--- config.mk ---
export PLATFORM = asap7
export DESIGN_NAME = root_quotient_div
export DESIGN_NICKNAME = d
export VERILOG_FILES = /design/src/rtl/root_quotient_div_pkg.sv /design/src/rtl/root_quotient_div_step.sv /design/src/rtl/root_quotient_div.sv
export SDC_FILE = /design/constraint.sdc
export NUM_CORES = 1
export LEC_CHECK = 0
export ABC_AREA = 1
export BUFFER_PORTS_ARGS = -buffer_cell BUFx2_ASAP7_75t_R
export CAP_MARGIN = 20
export CORE_UTILIZATION = 30
export CORNER = TC
export DETAILED_ROUTE_END_ITERATION = 8
export HOLD_SLACK_MARGIN = 15.0
export PLACE_DENSITY = 0.55
export SLEW_MARGIN = 40
export SYNTH_ARGS = -nofsm -noshare
export SYNTH_HDL_FRONTEND = slang
export SYNTH_SLANG_ARGS = --single-unit
--- constraint.sdc ---
# times in ps, capacitances in fF
create_clock -name clk -period 467 [get_ports clk]
set_clock_uncertainty 15 [all_clocks]
set_input_delay 116.75 -clock clk [delete_from_list [all_inputs] [get_ports clk]]
set_output_delay 116.75 -clock clk [all_outputs]
set_load 2 [all_outputs]
--- src/rtl/root_quotient_div_pkg.sv ---
// Fixed-point constants and FSM state type shared by the n-th-root stage and the quotient divider.
package root_quotient_div_pkg;

    localparam int INT_W  = 10;
    localparam int FRAC_W = 10;
    localparam int DW     = INT_W + FRAC_W;
    localparam int NW     = DW + FRAC_W;
    localparam int CNT_W  = 5;

    localparam logic [DW-1:0]    Q_ONE    = 20'h00400;
    localparam logic [DW-1:0]    Q_SAT    = 20'hFFFFF;
    localparam logic [CNT_W-1:0] LAST_CNT = 5'd29;

    typedef enum logic [1:0] {
        ST_IDLE,
        ST_DIV,
        ST_DONE
    } state_t;

endpackage

--- src/rtl/root_quotient_div_step.sv ---
// One radix-2 restoring division step: shift in the next numerator bit, subtract the divisor if it fits.
module restoring_div_step
    import root_quotient_div_pkg::*;
(
    input  logic [DW:0]   r_i,
    input  logic [DW-1:0] divisor_i,
    input  logic          n_bit_i,
    output logic [DW:0]   r_o,
    output logic          q_bit_o
);

    logic [DW:0] shifted;
    logic [DW:0] divisorExt;

    always_comb begin
        shifted    = {r_i[DW-1:0], n_bit_i};
        divisorExt = {1'b0, divisor_i};
        r_o        = shifted;
        q_bit_o    = 1'b0;
        if (shifted >= divisorExt) begin
            r_o     = shifted - divisorExt;
            q_bit_o = 1'b1;
        end
    end

endmodule

--- src/rtl/root_quotient_div.sv ---
// Sequential Q10.10 divider: 30 restoring steps per operation, truncated and saturated quotient.
module root_quotient_div
    import root_quotient_div_pkg::*;
(
    input  logic          clk,
    input  logic          rst,
    input  logic          in_valid,
    input  logic [DW-1:0] in_data_1,
    input  logic [DW-1:0] in_data_2,
    output logic          in_ready,
    output logic          out_valid,
    output logic [DW-1:0] out_data,
    output logic          out_sat,
    output logic          out_dbz,
    output logic          overrun
);

    state_t          state_q, state_d;
    logic [CNT_W-1:0] cnt_q, cnt_d;
    logic [NW-1:0]   n_q, n_d;
    logic [NW-1:0]   q_q, q_d;
    logic [DW:0]     r_q, r_d;
    logic [DW-1:0]   dvs_q, dvs_d;
    logic            outValid_q, outValid_d;
    logic [DW-1:0]   outData_q, outData_d;
    logic            outSat_q, outSat_d;
    logic            outDbz_q, outDbz_d;
    logic            overrun_q, overrun_d;

    logic [DW:0]     stepR;
    logic            stepQ;
    logic [NW-1:0]   qFinal;

    restoring_div_step u_step (
        .r_i       (r_q),
        .divisor_i (dvs_q),
        .n_bit_i   (n_q[NW-1]),
        .r_o       (stepR),
        .q_bit_o   (stepQ)
    );

    assign qFinal = {q_q[NW-2:0], stepQ};

    always_ff @(posedge clk) begin
        if (rst) begin
            state_q    <= ST_IDLE;
            cnt_q      <= '0;
            n_q        <= '0;
            q_q        <= '0;
            r_q        <= '0;
            dvs_q      <= '0;
            outValid_q <= 1'b0;
            outData_q  <= '0;
            outSat_q   <= 1'b0;
            outDbz_q   <= 1'b0;
            overrun_q  <= 1'b0;
        end else begin
            state_q    <= state_d;
            cnt_q      <= cnt_d;
            n_q        <= n_d;
            q_q        <= q_d;
            r_q        <= r_d;
            dvs_q      <= dvs_d;
            outValid_q <= outValid_d;
            outData_q  <= outData_d;
            outSat_q   <= outSat_d;
            outDbz_q   <= outDbz_d;
            overrun_q  <= overrun_d;
        end
    end

    // Result registers default to zero so the outputs are only non-zero during the DONE cycle.
    always_comb begin
        state_d    = state_q;
        cnt_d      = cnt_q;
        n_d        = n_q;
        q_d        = q_q;
        r_d        = r_q;
        dvs_d      = dvs_q;
        outValid_d = 1'b0;
        outData_d  = '0;
        outSat_d   = 1'b0;
        outDbz_d   = 1'b0;
        overrun_d  = overrun_q | (in_valid & (state_q != ST_IDLE));

        case (state_q)
            ST_IDLE: begin
                if (in_valid) begin
                    n_d   = {in_data_1, {FRAC_W{1'b0}}};
                    q_d   = '0;
                    r_d   = '0;
                    dvs_d = in_data_2;
                    cnt_d = '0;
                    if (in_data_2 == '0) begin
                        state_d    = ST_DONE;
                        outValid_d = 1'b1;
                        outData_d  = Q_SAT;
                        outDbz_d   = 1'b1;
                    end else begin
                        state_d = ST_DIV;
                    end
                end
            end
            ST_DIV: begin
                r_d   = stepR;
                n_d   = {n_q[NW-2:0], 1'b0};
                q_d   = qFinal;
                cnt_d = cnt_q + 1'b1;
                if (cnt_q == LAST_CNT) begin
                    state_d    = ST_DONE;
                    outValid_d = 1'b1;
                    if (qFinal[NW-1:DW] != '0) begin
                        outData_d = Q_SAT;
                        outSat_d  = 1'b1;
                    end else begin
                        outData_d = qFinal[DW-1:0];
                    end
                end
            end
            ST_DONE: begin
                state_d = ST_IDLE;
            end
            default: begin
                state_d = ST_IDLE;
            end
        endcase
    end

    assign in_ready  = (state_q == ST_IDLE);
    assign out_valid = outValid_q;
    assign out_data  = outData_q;
    assign out_sat   = outSat_q;
    assign out_dbz   = outDbz_q;
    assign overrun   = overrun_q;

endmodule

--- asap7_excerpts/config.mk ---
# Excerpt of asap7/config.mk
# The design's config.mk overrides what is set with ?=.
export DONT_USE_CELLS          = *x1p*_ASAP7* *xp*_ASAP7*
export DONT_USE_CELLS          += SDF* ICG*
export IO_PLACER_H             ?= M4
export IO_PLACER_V             ?= M5
export PLACE_DENSITY ?= 0.60
export MIN_ROUTING_LAYER       ?= M2
export MIN_CLK_ROUTING_LAYER   ?= M4
export MAX_ROUTING_LAYER       ?= M7
--- asap7_excerpts/tech.lef ---
# Excerpt of asap7/lef/asap7_tech_1x_201209.lef
LAYER M1
  TYPE ROUTING ;
  DIRECTION VERTICAL ;
  PITCH 0.036 ;
  WIDTH 0.018 ;
END M1
LAYER M2
  TYPE ROUTING ;
  DIRECTION HORIZONTAL ;
  WIDTH 0.018 ;
  PITCH 0.045 0.036 ;
END M2
LAYER M3
  TYPE ROUTING ;
  DIRECTION VERTICAL ;
  PITCH 0.036 ;
  WIDTH 0.018 ;
END M3
LAYER M4
  TYPE ROUTING ;
  DIRECTION HORIZONTAL ;
  PITCH 0.048 ;
  WIDTH 0.024 ;
END M4
LAYER M5
  TYPE ROUTING ;
  DIRECTION VERTICAL ;
  PITCH 0.048 ;
  WIDTH 0.024 ;
END M5
LAYER M6
  TYPE ROUTING ;
  DIRECTION HORIZONTAL ;
  PITCH 0.064 ;
  WIDTH 0.032 ;
END M6
LAYER M7
  TYPE ROUTING ;
  DIRECTION VERTICAL ;
  PITCH 0.064 ;
  WIDTH 0.032 ;
  TYPE ROUTING ;
  DIRECTION VERTICAL ;
END M7
# Excerpt of asap7/lef/asap7sc7p5t_28_R_1x_220121a.lef
SITE asap7sc7p5t
  CLASS CORE ;
  SIZE 0.054 BY 0.270 ;
END asap7sc7p5t
--- asap7_excerpts/setRC.tcl ---
# Excerpt of asap7/setRC.tcl
# Resistance in kohm and capacitance in fF, per um of wire. Final timing uses extracted values instead.
set_layer_rc -layer M2 -resistance 4.62311E-02 -capacitance 1.84542E-01
set_layer_rc -layer M3 -resistance 3.63251E-02 -capacitance 1.53955E-01
set_layer_rc -layer M4 -resistance 2.03083E-02 -capacitance 1.89434E-01
set_layer_rc -layer M5 -resistance 1.93005E-02 -capacitance 1.71593E-01
set_layer_rc -layer M6 -resistance 1.18619E-02 -capacitance 1.76146E-01
set_layer_rc -layer M7 -resistance 1.25311E-02 -capacitance 1.47030E-01
set_wire_rc -signal -resistance 3.23151E-02 -capacitance 1.73323E-01
set_wire_rc -clock -resistance 5.13971E-02 -capacitance 1.44549E-01
--- asap7_excerpts/cells.lib ---
/* An excerpt, not the whole library; the values are those that the flow read. It holds, for a
   selection of cell families, the type with the most instances after synthesis of the first run. It
   also covers part of the worst setup path after layout of the first run. Delay tables are given
   for some arcs of that path, cut to the rows and columns near its slews and loads. Units and
   nominal conditions, the same in each file, are given once. Other cells, attributes and tables are
   omitted. */
/* asap7/lib/NLDM/asap7sc7p5t_AO_RVT_TT_nldm_211120.lib.gz */
library (asap7sc7p5t_AO_RVT_TT_nldm_211120) {
  delay_model : table_lookup;
  capacitive_load_unit (1,ff);
  leakage_power_unit : "1pW";
  time_unit : "1ps";
  voltage_unit : "1V";
  nom_temperature : 25;
  nom_voltage : 0.7;
  operating_conditions (PVT_0P7V_25C) {
    process : 1;
    temperature : 25;
    voltage : 0.7;
  }
  cell (AOI21x1_ASAP7_75t_R) {
    area : 0.11664;
    leakage_power () {
      value : 126.959;
    }
    pin (Y) {
      direction : output;
      function : "(!A1 * !B) + (!A2 * !B)";
      max_capacitance : 23.04;
    }
    pin (A1) {
      direction : input;
      capacitance : 1.11252;
      rise_capacitance : 1.09883;
      fall_capacitance : 1.11252;
    }
    pin (A2) {
      direction : input;
      capacitance : 0.963289;
      rise_capacitance : 0.963289;
      fall_capacitance : 0.962465;
    }
    pin (B) {
      direction : input;
      capacitance : 1.13437;
      rise_capacitance : 1.13437;
      fall_capacitance : 1.1324;
    }
  }
}
/* asap7/lib/NLDM/asap7sc7p5t_INVBUF_RVT_TT_nldm_220122.lib.gz */
library (asap7sc7p5t_INVBUF_RVT_TT_nldm_211120) {
  lu_table_template (delay_template_7x7_x1) {
    variable_1 : input_net_transition;
    variable_2 : total_output_net_capacitance;
  }
  cell (BUFx2_ASAP7_75t_R) {
    area : 0.0729;
    pin (Y) {
      direction : output;
      function : "A";
      max_capacitance : 92.16;
      timing () {
        related_pin : "A";
        timing_sense : positive_unate;
        timing_type : combinational;
        cell_fall (delay_template_7x7_x1) {
          index_1 ("10, 20");
          index_2 ("1.44, 2.88");
          values ( \
            "20.1543, 23.2247", \
            "23.8343, 26.8191" \
          );
        }
      }
    }
    pin (A) {
      direction : input;
      capacitance : 0.534279;
      rise_capacitance : 0.534279;
      fall_capacitance : 0.53423;
    }
  }
  cell (BUFx3_ASAP7_75t_R) {
    area : 0.08748;
    pin (Y) {
      direction : output;
      function : "A";
      max_capacitance : 92.16;
      timing () {
        related_pin : "A";
        timing_sense : positive_unate;
        timing_type : combinational;
        cell_fall (delay_template_7x7_x1) {
          index_1 ("20, 40");
          index_2 ("23.04, 46.08");
          values ( \
            "47.1618, 72.2073", \
            "53.6814, 78.6843" \
          );
        }
      }
    }
    pin (A) {
      direction : input;
      capacitance : 0.62959;
      rise_capacitance : 0.62959;
      fall_capacitance : 0.629566;
    }
  }
  cell (INVx1_ASAP7_75t_R) {
    area : 0.04374;
    leakage_power () {
      value : 51.1588;
    }
    pin (Y) {
      direction : output;
      function : "!A";
      max_capacitance : 46.08;
    }
    pin (A) {
      direction : input;
      capacitance : 0.619928;
      rise_capacitance : 0.619928;
      fall_capacitance : 0.619647;
    }
  }
}
/* asap7/lib/NLDM/asap7sc7p5t_OA_RVT_TT_nldm_211120.lib.gz */
library (asap7sc7p5t_OA_RVT_TT_nldm_211120) {
  cell (OA21x2_ASAP7_75t_R) {
    area : 0.10206;
    leakage_power () {
      value : 177.822;
    }
    pin (Y) {
      direction : output;
      function : "(A1 * B) + (A2 * B)";
      max_capacitance : 92.16;
    }
    pin (A1) {
      direction : input;
      capacitance : 0.554684;
      rise_capacitance : 0.547145;
      fall_capacitance : 0.554684;
    }
    pin (A2) {
      direction : input;
      capacitance : 0.584891;
      rise_capacitance : 0.583924;
      fall_capacitance : 0.584891;
    }
    pin (B) {
      direction : input;
      capacitance : 0.572654;
      rise_capacitance : 0.572654;
      fall_capacitance : 0.565111;
    }
  }
}
/* asap7/lib/NLDM/asap7sc7p5t_SEQ_RVT_TT_nldm_220123.lib */
library (asap7sc7p5t_SEQ_RVT_TT_nldm_220123) {
  lu_table_template (delay_template_7x7) {
    variable_1 : input_net_transition;
    variable_2 : total_output_net_capacitance;
  }
  cell (DFFHQNx1_ASAP7_75t_R) {
    area : 0.2916;
    leakage_power () {
      value : 229.737;
    }
    pin (QN) {
      direction : output;
      function : "IQN";
      max_capacitance : 46.08;
      timing () {
        related_pin : "CLK";
        timing_sense : non_unate;
        timing_type : rising_edge;
        cell_fall (delay_template_7x7) {
          index_1 ("5, 10, 20");
          index_2 ("1.44, 2.88");
          values ( \
            "50.6291, 58.9449", \
            "52.3665, 60.6831", \
            "55.6394, 63.9543" \
          );
        }
      }
    }
    pin (CLK) {
      direction : input;
      capacitance : 0.474736;
      rise_capacitance : 0.474467;
      fall_capacitance : 0.474736;
    }
    pin (D) {
      direction : input;
      capacitance : 0.558822;
      rise_capacitance : 0.558822;
      fall_capacitance : 0.555706;
    }
    ff (IQN,IQNN) {
      clocked_on : "CLK";
      next_state : "!D";
    }
  }
}
/* asap7/lib/NLDM/asap7sc7p5t_SIMPLE_RVT_TT_nldm_211120.lib.gz */
library (asap7sc7p5t_SIMPLE_RVT_TT_nldm_211120) {
  lu_table_template (delay_template_7x7_x1) {
    variable_1 : input_net_transition;
    variable_2 : total_output_net_capacitance;
  }
  cell (AND2x2_ASAP7_75t_R) {
    area : 0.08748;
    pin (Y) {
      direction : output;
      function : "(A * B)";
      max_capacitance : 92.16;
      timing () {
        related_pin : "A";
        timing_sense : positive_unate;
        timing_type : combinational;
        cell_fall (delay_template_7x7_x1) {
          index_1 ("80, 160");
          index_2 ("2.88, 5.76, 11.52");
          values ( \
            "45.4473, 51.0381, 60.9304", \
            "59.8294, 65.762, 75.786" \
          );
        }
      }
    }
    pin (A) {
      direction : input;
      capacitance : 0.483326;
      rise_capacitance : 0.483326;
      fall_capacitance : 0.470103;
    }
    pin (B) {
      direction : input;
      capacitance : 0.526322;
      rise_capacitance : 0.526025;
      fall_capacitance : 0.526322;
    }
  }
}
Cells and area after synthesis of the first run, for the excerpt's cell types

Cells by type:

| cell                          | number | area of all instances (um^2) |
|---|---|---|
| INVx1                         | 136    | 5.949 |
| DFFHQNx1                      | 120    | 34.992 |
| AOI21x1                       | 86     | 10.031 |
| OA21x2                        | 65     | 6.634 |
| AND2x2                        | 52     | 4.549 |
| BUFx2                         | 37     | 2.697 |
| types not in the excerpt (27) | 332    | 37.412 |
| total                         | 828    | 102.264 |

Cell delays on the worst setup path of the routed design of the first run

With extracted wires. A load is pins plus wire; the timer also models wire resistance, so a delay can differ from the table's value at that load.

Kind: flip-flop to output port
Launch clock arrival: 83.2 ps

Arcs:

| cell     | timing arc | edges      | input wire delay (ps) | input transition (ps) | load (fF) | cell delay (ps) |
|---|---|---|---|---|---|---|
| DFFHQNx1 | CLK->QN    | rise->fall | 0.0                   | 14.9                  | 1.58      | 54.7 |
| BUFx3    | A->Y       | fall->fall | 0.1                   | 26.0                  | 34.31     | 53.3 |
| AND2x2   | A->Y       | fall->fall | 8.2                   | 95.9                  | 3.03      | 48.5 |
| BUFx2    | A->Y       | fall->fall | 0.6                   | 18.2                  | 2.27      | 24.8 |

Data arrival time: 273.6 ps
Required time: 335.2 ps
Slack: 61.7 ps

==> run summary, run 1 <==
Peak Freq = 2470 MHz
Total CTS buffers = 17
WL/cell = 1.88 um
CP Max Fanout = 50
Drt total wl = 1.94 mm
Ant. Diodes = 0
Top_reg_cell synth = DFFHQNx1
Worst hold margin = 33.6 ps
GRT overflow = 0
FILL cells = 1638
Core outline area = 338 um^2
Unique cell type count in the Yosys netlist = 33
First-pass GRT wire length = 3.15 mm
Cell Count, Final, Fillers Out = 1031
Number of remaining DRC errors = 0
Highest-count cells in the layout ignoring fill and taps = 135 x INVx1, 120 x DFFHQNx1, 86 x AOI21x1
Synth top area share = 34.2%
Final core occ = 33.6%
Chip Width = 20.5 um
Area leader, netlist = DFFHQNx1
Sequential Area = 35.0 um^2
Fin. Hold Viols = 0
Register bit total from synthesis = 120
Mapped Cells = 828
Post-CTS resize count = 0
TNS Setup = 0 ps
Async set-reset flop share out of synthesis = 0%
H-tree levels = 4
CTS tree = done
TritonRoute pass-1 iters = 4
Status = finished, final reports clean
Clock Latency Late Sink = 84 ps
Syn avg cell area = 0.124 um^2
Placement Setup Slack = 58.2 ps
Final ANT Viol Nets = 0
Buf+Inv Stages, Crit Path = 2
Post-detail-place hpwl = 1.43 mm
Setup-failing EPs final = 0
Slew headroom = 54.1%
Max cap viols = 0
Required time of the critical path = 335 ps
GRT Overall Usage = 5.96%
Dpl cell area = 108 um^2
RSZ-0062 raised after global routing = no
PortBufs = 67
Final max-slew violation count = 0
Post-CTS Setup Bufs = 0
Die Height = 20.5 um
Cell area after synthesis = 102 um^2
Least-Margin Pin Slew = 147 ps
Cell breakdown of the critical path = BUFx3 > AND2x2 > BUFx2
PwrDens = 9400 mW/mm^2
Largest net degree at the start of global routing = 67
Area Overhead vs Synth = 11.0%
Vias in the first global route = 6480
Final net count = 927
Initial core utilization = 30.2%
Kind of critical path = reg2out
Clk buf depth = 2
Min Tclk post-route = 405 ps
Num rows = 68
Critical Path Max Stage Delay = 55 ps
Fraction of layout cells with a size suffix above 1 = 34.6%
Final instance area = 114 um^2
Area of the multi-input gates = 55.7 um^2
Placed cells = 1000
Slowest cell on crit path = DFFHQNx1
Register area share after synthesis = 34.2%
RD Place Congestion = 0.559
CTS root buffer = BUFx4
Leakage = 103 nW
Vias/cell = 6.50
Crit path arrival time = 274 ps
Initial drt markers = 128
Die Area = 419 um^2
Clock Sink Count = 120
Ports = 68
Syn. warnings = 1
Delay-heaviest family, CP = buffers and inverters
Hold crit path type = reg2reg
Overall power = 1.07 mW
Setup ws final = 61.7 ps
Reg clk slew, reported paths = 15 ps
Ranking of synthesized cells by area = DFFHQNx1 34%, AOI21x1 9.8%, OA21x2 6.5%, OAI21x1 6.2%, INVx1 5.8%
Synthesized net count = 872
Vias = 6700
Fin crit share = 86.8%
VDD IR-drop max = 0.00274 V
Most common cell after layout, fill and taps aside = INVx1
Reg2reg setup slack = 89 ps
Worst Setup End Kind = output port
Hold-fix buffers, CTS = 0
Crit path launch type = flip-flop
[Yosys cell counts, types with 22 or more instances]
| library cell | number |
|---|---|
| OAI21x1 | 54 |
| NAND2x1 | 59 |
| BUFx2 | 37 |
| AO32x1 | 30 |
| XOR2x2 | 22 |
| AND2x2 | 52 |
| NOR2x1 | 39 |
| AO21x1 | 27 |
| AND3x1 | 24 |
| INVx1 | 136 |
| OA21x2 | 65 |
| DFFHQNx1 | 120 |
| AOI21x1 | 86 |
[worst paths after layout]
path,from,to,depth (start not counted)
max,state_q[1],in_ready,3
min,q_q[15],out_data[16],1
max reg2reg,r_q[0],r_q[12],11
min reg2reg,q_q[15],out_data[16],1
[cell families (layout without fill, tap and decap cells)]
logic type               Yosys count  after routing  share of synthesized area [%]
AND/OR/NAND/NOR                  210            210                           19.7
buffers and inverters            191            258                           11.3
AO/OA/AOI/OAI                    274            274                           29.6
flip-flops                       120            120                           34.2
adder cells (fa/ha/maj)            1              1                          0.200
XOR/XNOR                          32             32                           5.02
[where the power goes]
group | internal, mW | switching [mW] | leakage, nW
sequential | 0.332 | 0.0166 | 26.6
clock | 0.246 | 0.133 | 8.71
combinational | 0.137 | 0.203 | 67.8
total | 0.714 | 0.353 | 103
[worst reg2reg max path, stage by stage, from the launching register on]
cell and delay (ps):
DFFHQNx1 71, INVx1 24, NAND2x1 17, NAND2x1 12, OAI21x1 25, OAI21x1 30, NAND3x2 35, INVx3 12
NOR2x2 67, AOI21x1 29, NAND2x1 20, AOI21x1 11
[per-layer routing]
metal,GRT usage (%),up-vias,wire length [um]
M7,0,-,0
M6,0,0,0
M5,1.80,0,67
M4,1.85,59,86
M3,12.8,198,1020
M2,12.4,3641,763
M1,-,2802,-
[state kept, by name, indices dropped and copies added (netlist names)]
register,cells
state_q,2
overrun,1
out_dbz,1
out_sat,1
q_q,29
out_valid,1
dvs_q,20
r_q,20
out_data,20
cnt_q,5
n_q,20
[final cells by class]
cell class                 count  share of cell area [%]
multi-input combinational    517                    49.1
sequential                   120                    30.8
inverter                     145                    5.78
timing repair buffer          82                    5.64
clock buffer                  25                    4.71
tap                          136                    3.49
clock inverter                 6                   0.475
(Power assumes the default switching activity.)
==> inputs of run 2 (changes only) <==
PLACE_DENSITY = 0.45   (was 0.55)
==> run summary, run 2 (synthesis results as in run 1) <==
Status = finished, final reports clean
Area Overhead vs Synth = 11.2%
FILL cells = 1733
Max cap viols = 0
Kind of critical path = reg2out
Peak Freq = 2480 MHz
Core outline area = 338 um^2
Post-detail-place hpwl = 1.51 mm
VDD IR-drop max = 0.00219 V
Ant. Diodes = 0
CP Max Fanout = 50
TritonRoute pass-1 iters = 3
Max FFs per register = 29
Ports = 68
Die Height = 20.5 um
Worst hold margin = 35.1 ps
M3 wire length = 1.06 mm
Highest-count cells in the layout ignoring fill and taps = 135 x INVx1, 120 x DFFHQNx1, 86 x AOI21x1
Chip Width = 20.5 um
CTS tree = done
Fin crit share = 86.5%
Most common cell after layout, fill and taps aside = INVx1
PortBufs = 67
PwrDens = 9360 mW/mm^2
Fin. Hold Viols = 0
Final ANT Viol Nets = 0
First-pass GRT wire length = 3.26 mm
Largest register by flop count = q_q
Clock Latency Late Sink = 84 ps
Sequential Area = 35.0 um^2
RSZ-0062 raised after global routing = no
Post-CTS resize count = 0
Vias = 6686
Least-Margin Pin Slew = 145 ps
WL/cell = 1.99 um
Hold crit path type = reg2reg
GRT Overall Usage = 6.24%
Vias in the first global route = 6545
Slew headroom = 54.7%
Final net count = 926
Leakage = 103 nW
Setup-failing EPs final = 0
Crit path launch type = flip-flop
Cell breakdown of the critical path = BUFx3 > AND2x2 > BUFx2
Fraction of layout cells with a size suffix above 1 = 34.6%
Clk buf depth = 2
Num rows = 68
Clock Sink Count = 120
Required time of the critical path = 335 ps
Total CTS buffers = 17
DRT M2 WL = 849 um
TNS Setup = 0 ps
GRT overflow = 0
H-tree levels = 4
Hold-fix buffers, CTS = 0
Final max-slew violation count = 0
CTS root buffer = BUFx4
Die Area = 419 um^2
Reg clk slew, reported paths = 15 ps
Initial drt markers = 122
Worst Setup End Kind = output port
RD Place Congestion = 0.527
Number of remaining DRC errors = 0
Drt total wl = 2.05 mm
Crit path arrival time = 272 ps
Initial core utilization = 30.2%
Vias/cell = 6.48
Area of the multi-input gates = 55.7 um^2
Critical Path Max Stage Delay = 57 ps
Wire length on M4 = 75 um
Post-CTS Setup Bufs = 0
Slowest cell on crit path = BUFx3
Largest net degree at the start of global routing = 51
Min Tclk post-route = 404 ps
run 2: cell type report:
cell class / count / share of cell area [%]
Sequential cell: 120 / 30.8
Timing Repair Buffer: 81 / 5.52
Tap cell: 136 / 3.49
Multi-Input combinational cell: 517 / 49.0
Clock inverter: 8 / 1.09
Inverter: 145 / 5.77
Clock buffer: 24 / 4.36
run 2: final timing paths:
kind              start           end  slack (ps)  cells after the start
min             q_q[11]  out_data[12]          35                      1
max          state_q[1]      in_ready          63                      3
max reg2reg      r_q[0]       r_q[12]          81                     11
min reg2reg     q_q[11]  out_data[12]          35                      1
run 2: per-layer routing:
metal | vias to the layer above | global-route usage [%] | share of wire (%)
M7 | - | 0 | 0
M4 | 62 | 1.77 | 3.7
M3 | 159 | 13.2 | 52
M5 | 0 | 1.80 | 3.3
M2 | 3664 | 13.4 | 41
M6 | 0 | 0 | 0
M1 | 2801 | - | -
run 2: metrics by stage:
step	total power [mW]	utilization, %	cells	setup slack (ps)	cell area (um^2)
final	1.06	33.6	1031	63.0	114
after global routing	1.10	33.6	1031	50.2	114
after CTS	1.07	33.6	1031	58.4	114
after detailed placement	0.704	31.8	999	59.8	108
after global placement	0.704	31.8	999	60.4	108
after floorplan	0.689	-	828	119	102
run 2: power breakdown:
part	internal, mW	switching [mW]	total [mW]	leakage, nW
registers	0.331	0.0166	0.348	26.6
logic	0.138	0.205	0.343	67.7
clock network	0.230	0.143	0.373	8.44
run 2: worst max-delay path, delay by kind of cell, from the launching register on:
kind                   cells  cell delay [ps]
DFF                        1               55
buffers and inverters      2               82
and+or+nand+nor            1               47
==> inputs of run 3 (changes only) <==
CORE_UTILIZATION = 65   (was 30)
PLACE_DENSITY = 0.84   (was 0.45)
==> run summary, run 3 (synthesis results as in run 1) <==
Core outline area = 155 um^2
Highest-count cells in the layout ignoring fill and taps = 135 x INVx1, 120 x DFFHQNx1, 86 x AOI21x1
Final net count = 923
Most common cell after layout, fill and taps aside = INVx1
PwrDens = 9540 mW/mm^2
Ant. Diodes = 0
Hold-fix buffers, CTS = 0
Leakage = 103 nW
Chip Width = 14.5 um
TNS Setup = 0 ps
Number of remaining DRC errors = 0
Die Area = 211 um^2
Largest net degree at the start of global routing = 67
Clock Sink Count = 120
Status = finished, final reports clean
Fin. Hold Viols = 0
CTS tree = done
Clock Latency Late Sink = 83 ps
Fraction of layout cells with a size suffix above 1 = 34.3%
CTS root buffer = BUFx4
Kind of critical path = reg2out
Max FFs per register = 29
Reg clk slew, reported paths = 14 ps
Max cap viols = 0
Worst hold margin = 34.6 ps
Total CTS buffers = 17
FILL cells = 789
GRT Overall Usage = 10.9%
CP Max Fanout = 50
Crit path launch type = flip-flop
H-tree levels = 4
Ports = 68
RSZ-0062 raised after global routing = no
Fin crit share = 85.5%
Required time of the critical path = 335 ps
Vias in the first global route = 6590
Final max-slew violation count = 0
Clk buf depth = 2
First-pass GRT wire length = 3.03 mm
GRT overflow = 0
RD Place Congestion = 0.559
VDD IR-drop max = 0.00375 V
Crit path arrival time = 267 ps
Initial drt markers = 145
Peak Freq = 2510 MHz
Vias = 6923
Vias/cell = 7.04
TritonRoute pass-1 iters = 4
PortBufs = 67
Die Height = 14.5 um
Worst Setup End Kind = output port
Hold crit path type = reg2reg
Post-detail-place hpwl = 1.29 mm
Num rows = 46
Setup-failing EPs final = 0
Min Tclk post-route = 399 ps
Post-CTS resize count = 0
Largest register by flop count = q_q
Area of the multi-input gates = 55.7 um^2
Final ANT Viol Nets = 0
Slew headroom = 42.4%
Area Overhead vs Synth = 9.45%
Drt total wl = 1.80 mm
WL/cell = 1.83 um
Sequential Area = 35.0 um^2
Initial core utilization = 66.0%
Least-Margin Pin Slew = 184 ps
Post-CTS Setup Bufs = 0
## run 3: changes by cell type in the layout (fill, tap and decap cells not counted)
| cell | before | now |
|---|---|---|
| BUFx10 | 18 | 22 |
| INVx5 | 4 | 1 |
| BUFx3 | 11 | 9 |
| BUFx6f | 3 | 1 |
| CKINVDCx5p33 | 2 | 0 |
| BUFx4f | 2 | 1 |
| INVx3 | 4 | 5 |
| INVx6 | 1 | 2 |
## run 3: layer usage
layer | vias up | track usage (%) | wire [um]
M1 | 2794 | - | -
M2 | 3700 | 25.1 | 680
M3 | 382 | 21.8 | 886
M4 | 47 | 3.44 | 195
M5 | 0 | 2.70 | 39
M6 | 0 | 0 | 0
M7 | - | 0 | 0
## run 3: cell type report
cell class / count / area share [%]
clock buffer: 26 / 4.87
clock inverter: 5 / 0.430
inverter: 145 / 5.86
multi-input combinational: 517 / 49.8
sequential: 120 / 31.3
tap: 92 / 2.40
timing repair buffer: 78 / 5.38
## run 3: worst max-delay path, stage by stage, from the launching register on
cell,delay [ps]
DFFHQNx1,53
BUFx3,56
AND2x2,46
BUFx2,24
## run 3: worst paths after layout
check | from | to | slack, ps | cells after the start
setup reg to reg | dvs_q[10] | r_q[13] | 82 | 10
setup / recovery | state_q[1] | in_ready | 68 | 3
hold reg to reg | q_q[5] | out_data[6] | 35 | 1
hold / removal | q_q[5] | out_data[6] | 35 | 1
## run 3: where the power goes
part           total (mW)  leakage (nW)  switching [mW]  internal (mW)
Clock               0.381          8.79           0.132          0.248
Combinational       0.339          67.3           0.203          0.136
Sequential          0.348          26.6          0.0166          0.332
## run 3: through the flow
| step | worst slack, ps | power, mW | instance area, um^2 | cells | util (%) |
|---|---|---|---|---|---|
| after detailed placement | 78.6 | 0.694 | 106 | 952 | 68.4 |
| after global routing | 53.8 | 1.10 | 112 | 983 | 72.2 |
| after global placement | 82.5 | 0.690 | 106 | 952 | 68.4 |
| final | 67.9 | 1.07 | 112 | 983 | 72.2 |
| after floorplan | 119 | 0.689 | 102 | 828 | - |
| after CTS | 67.4 | 1.07 | 112 | 983 | 72.2 |
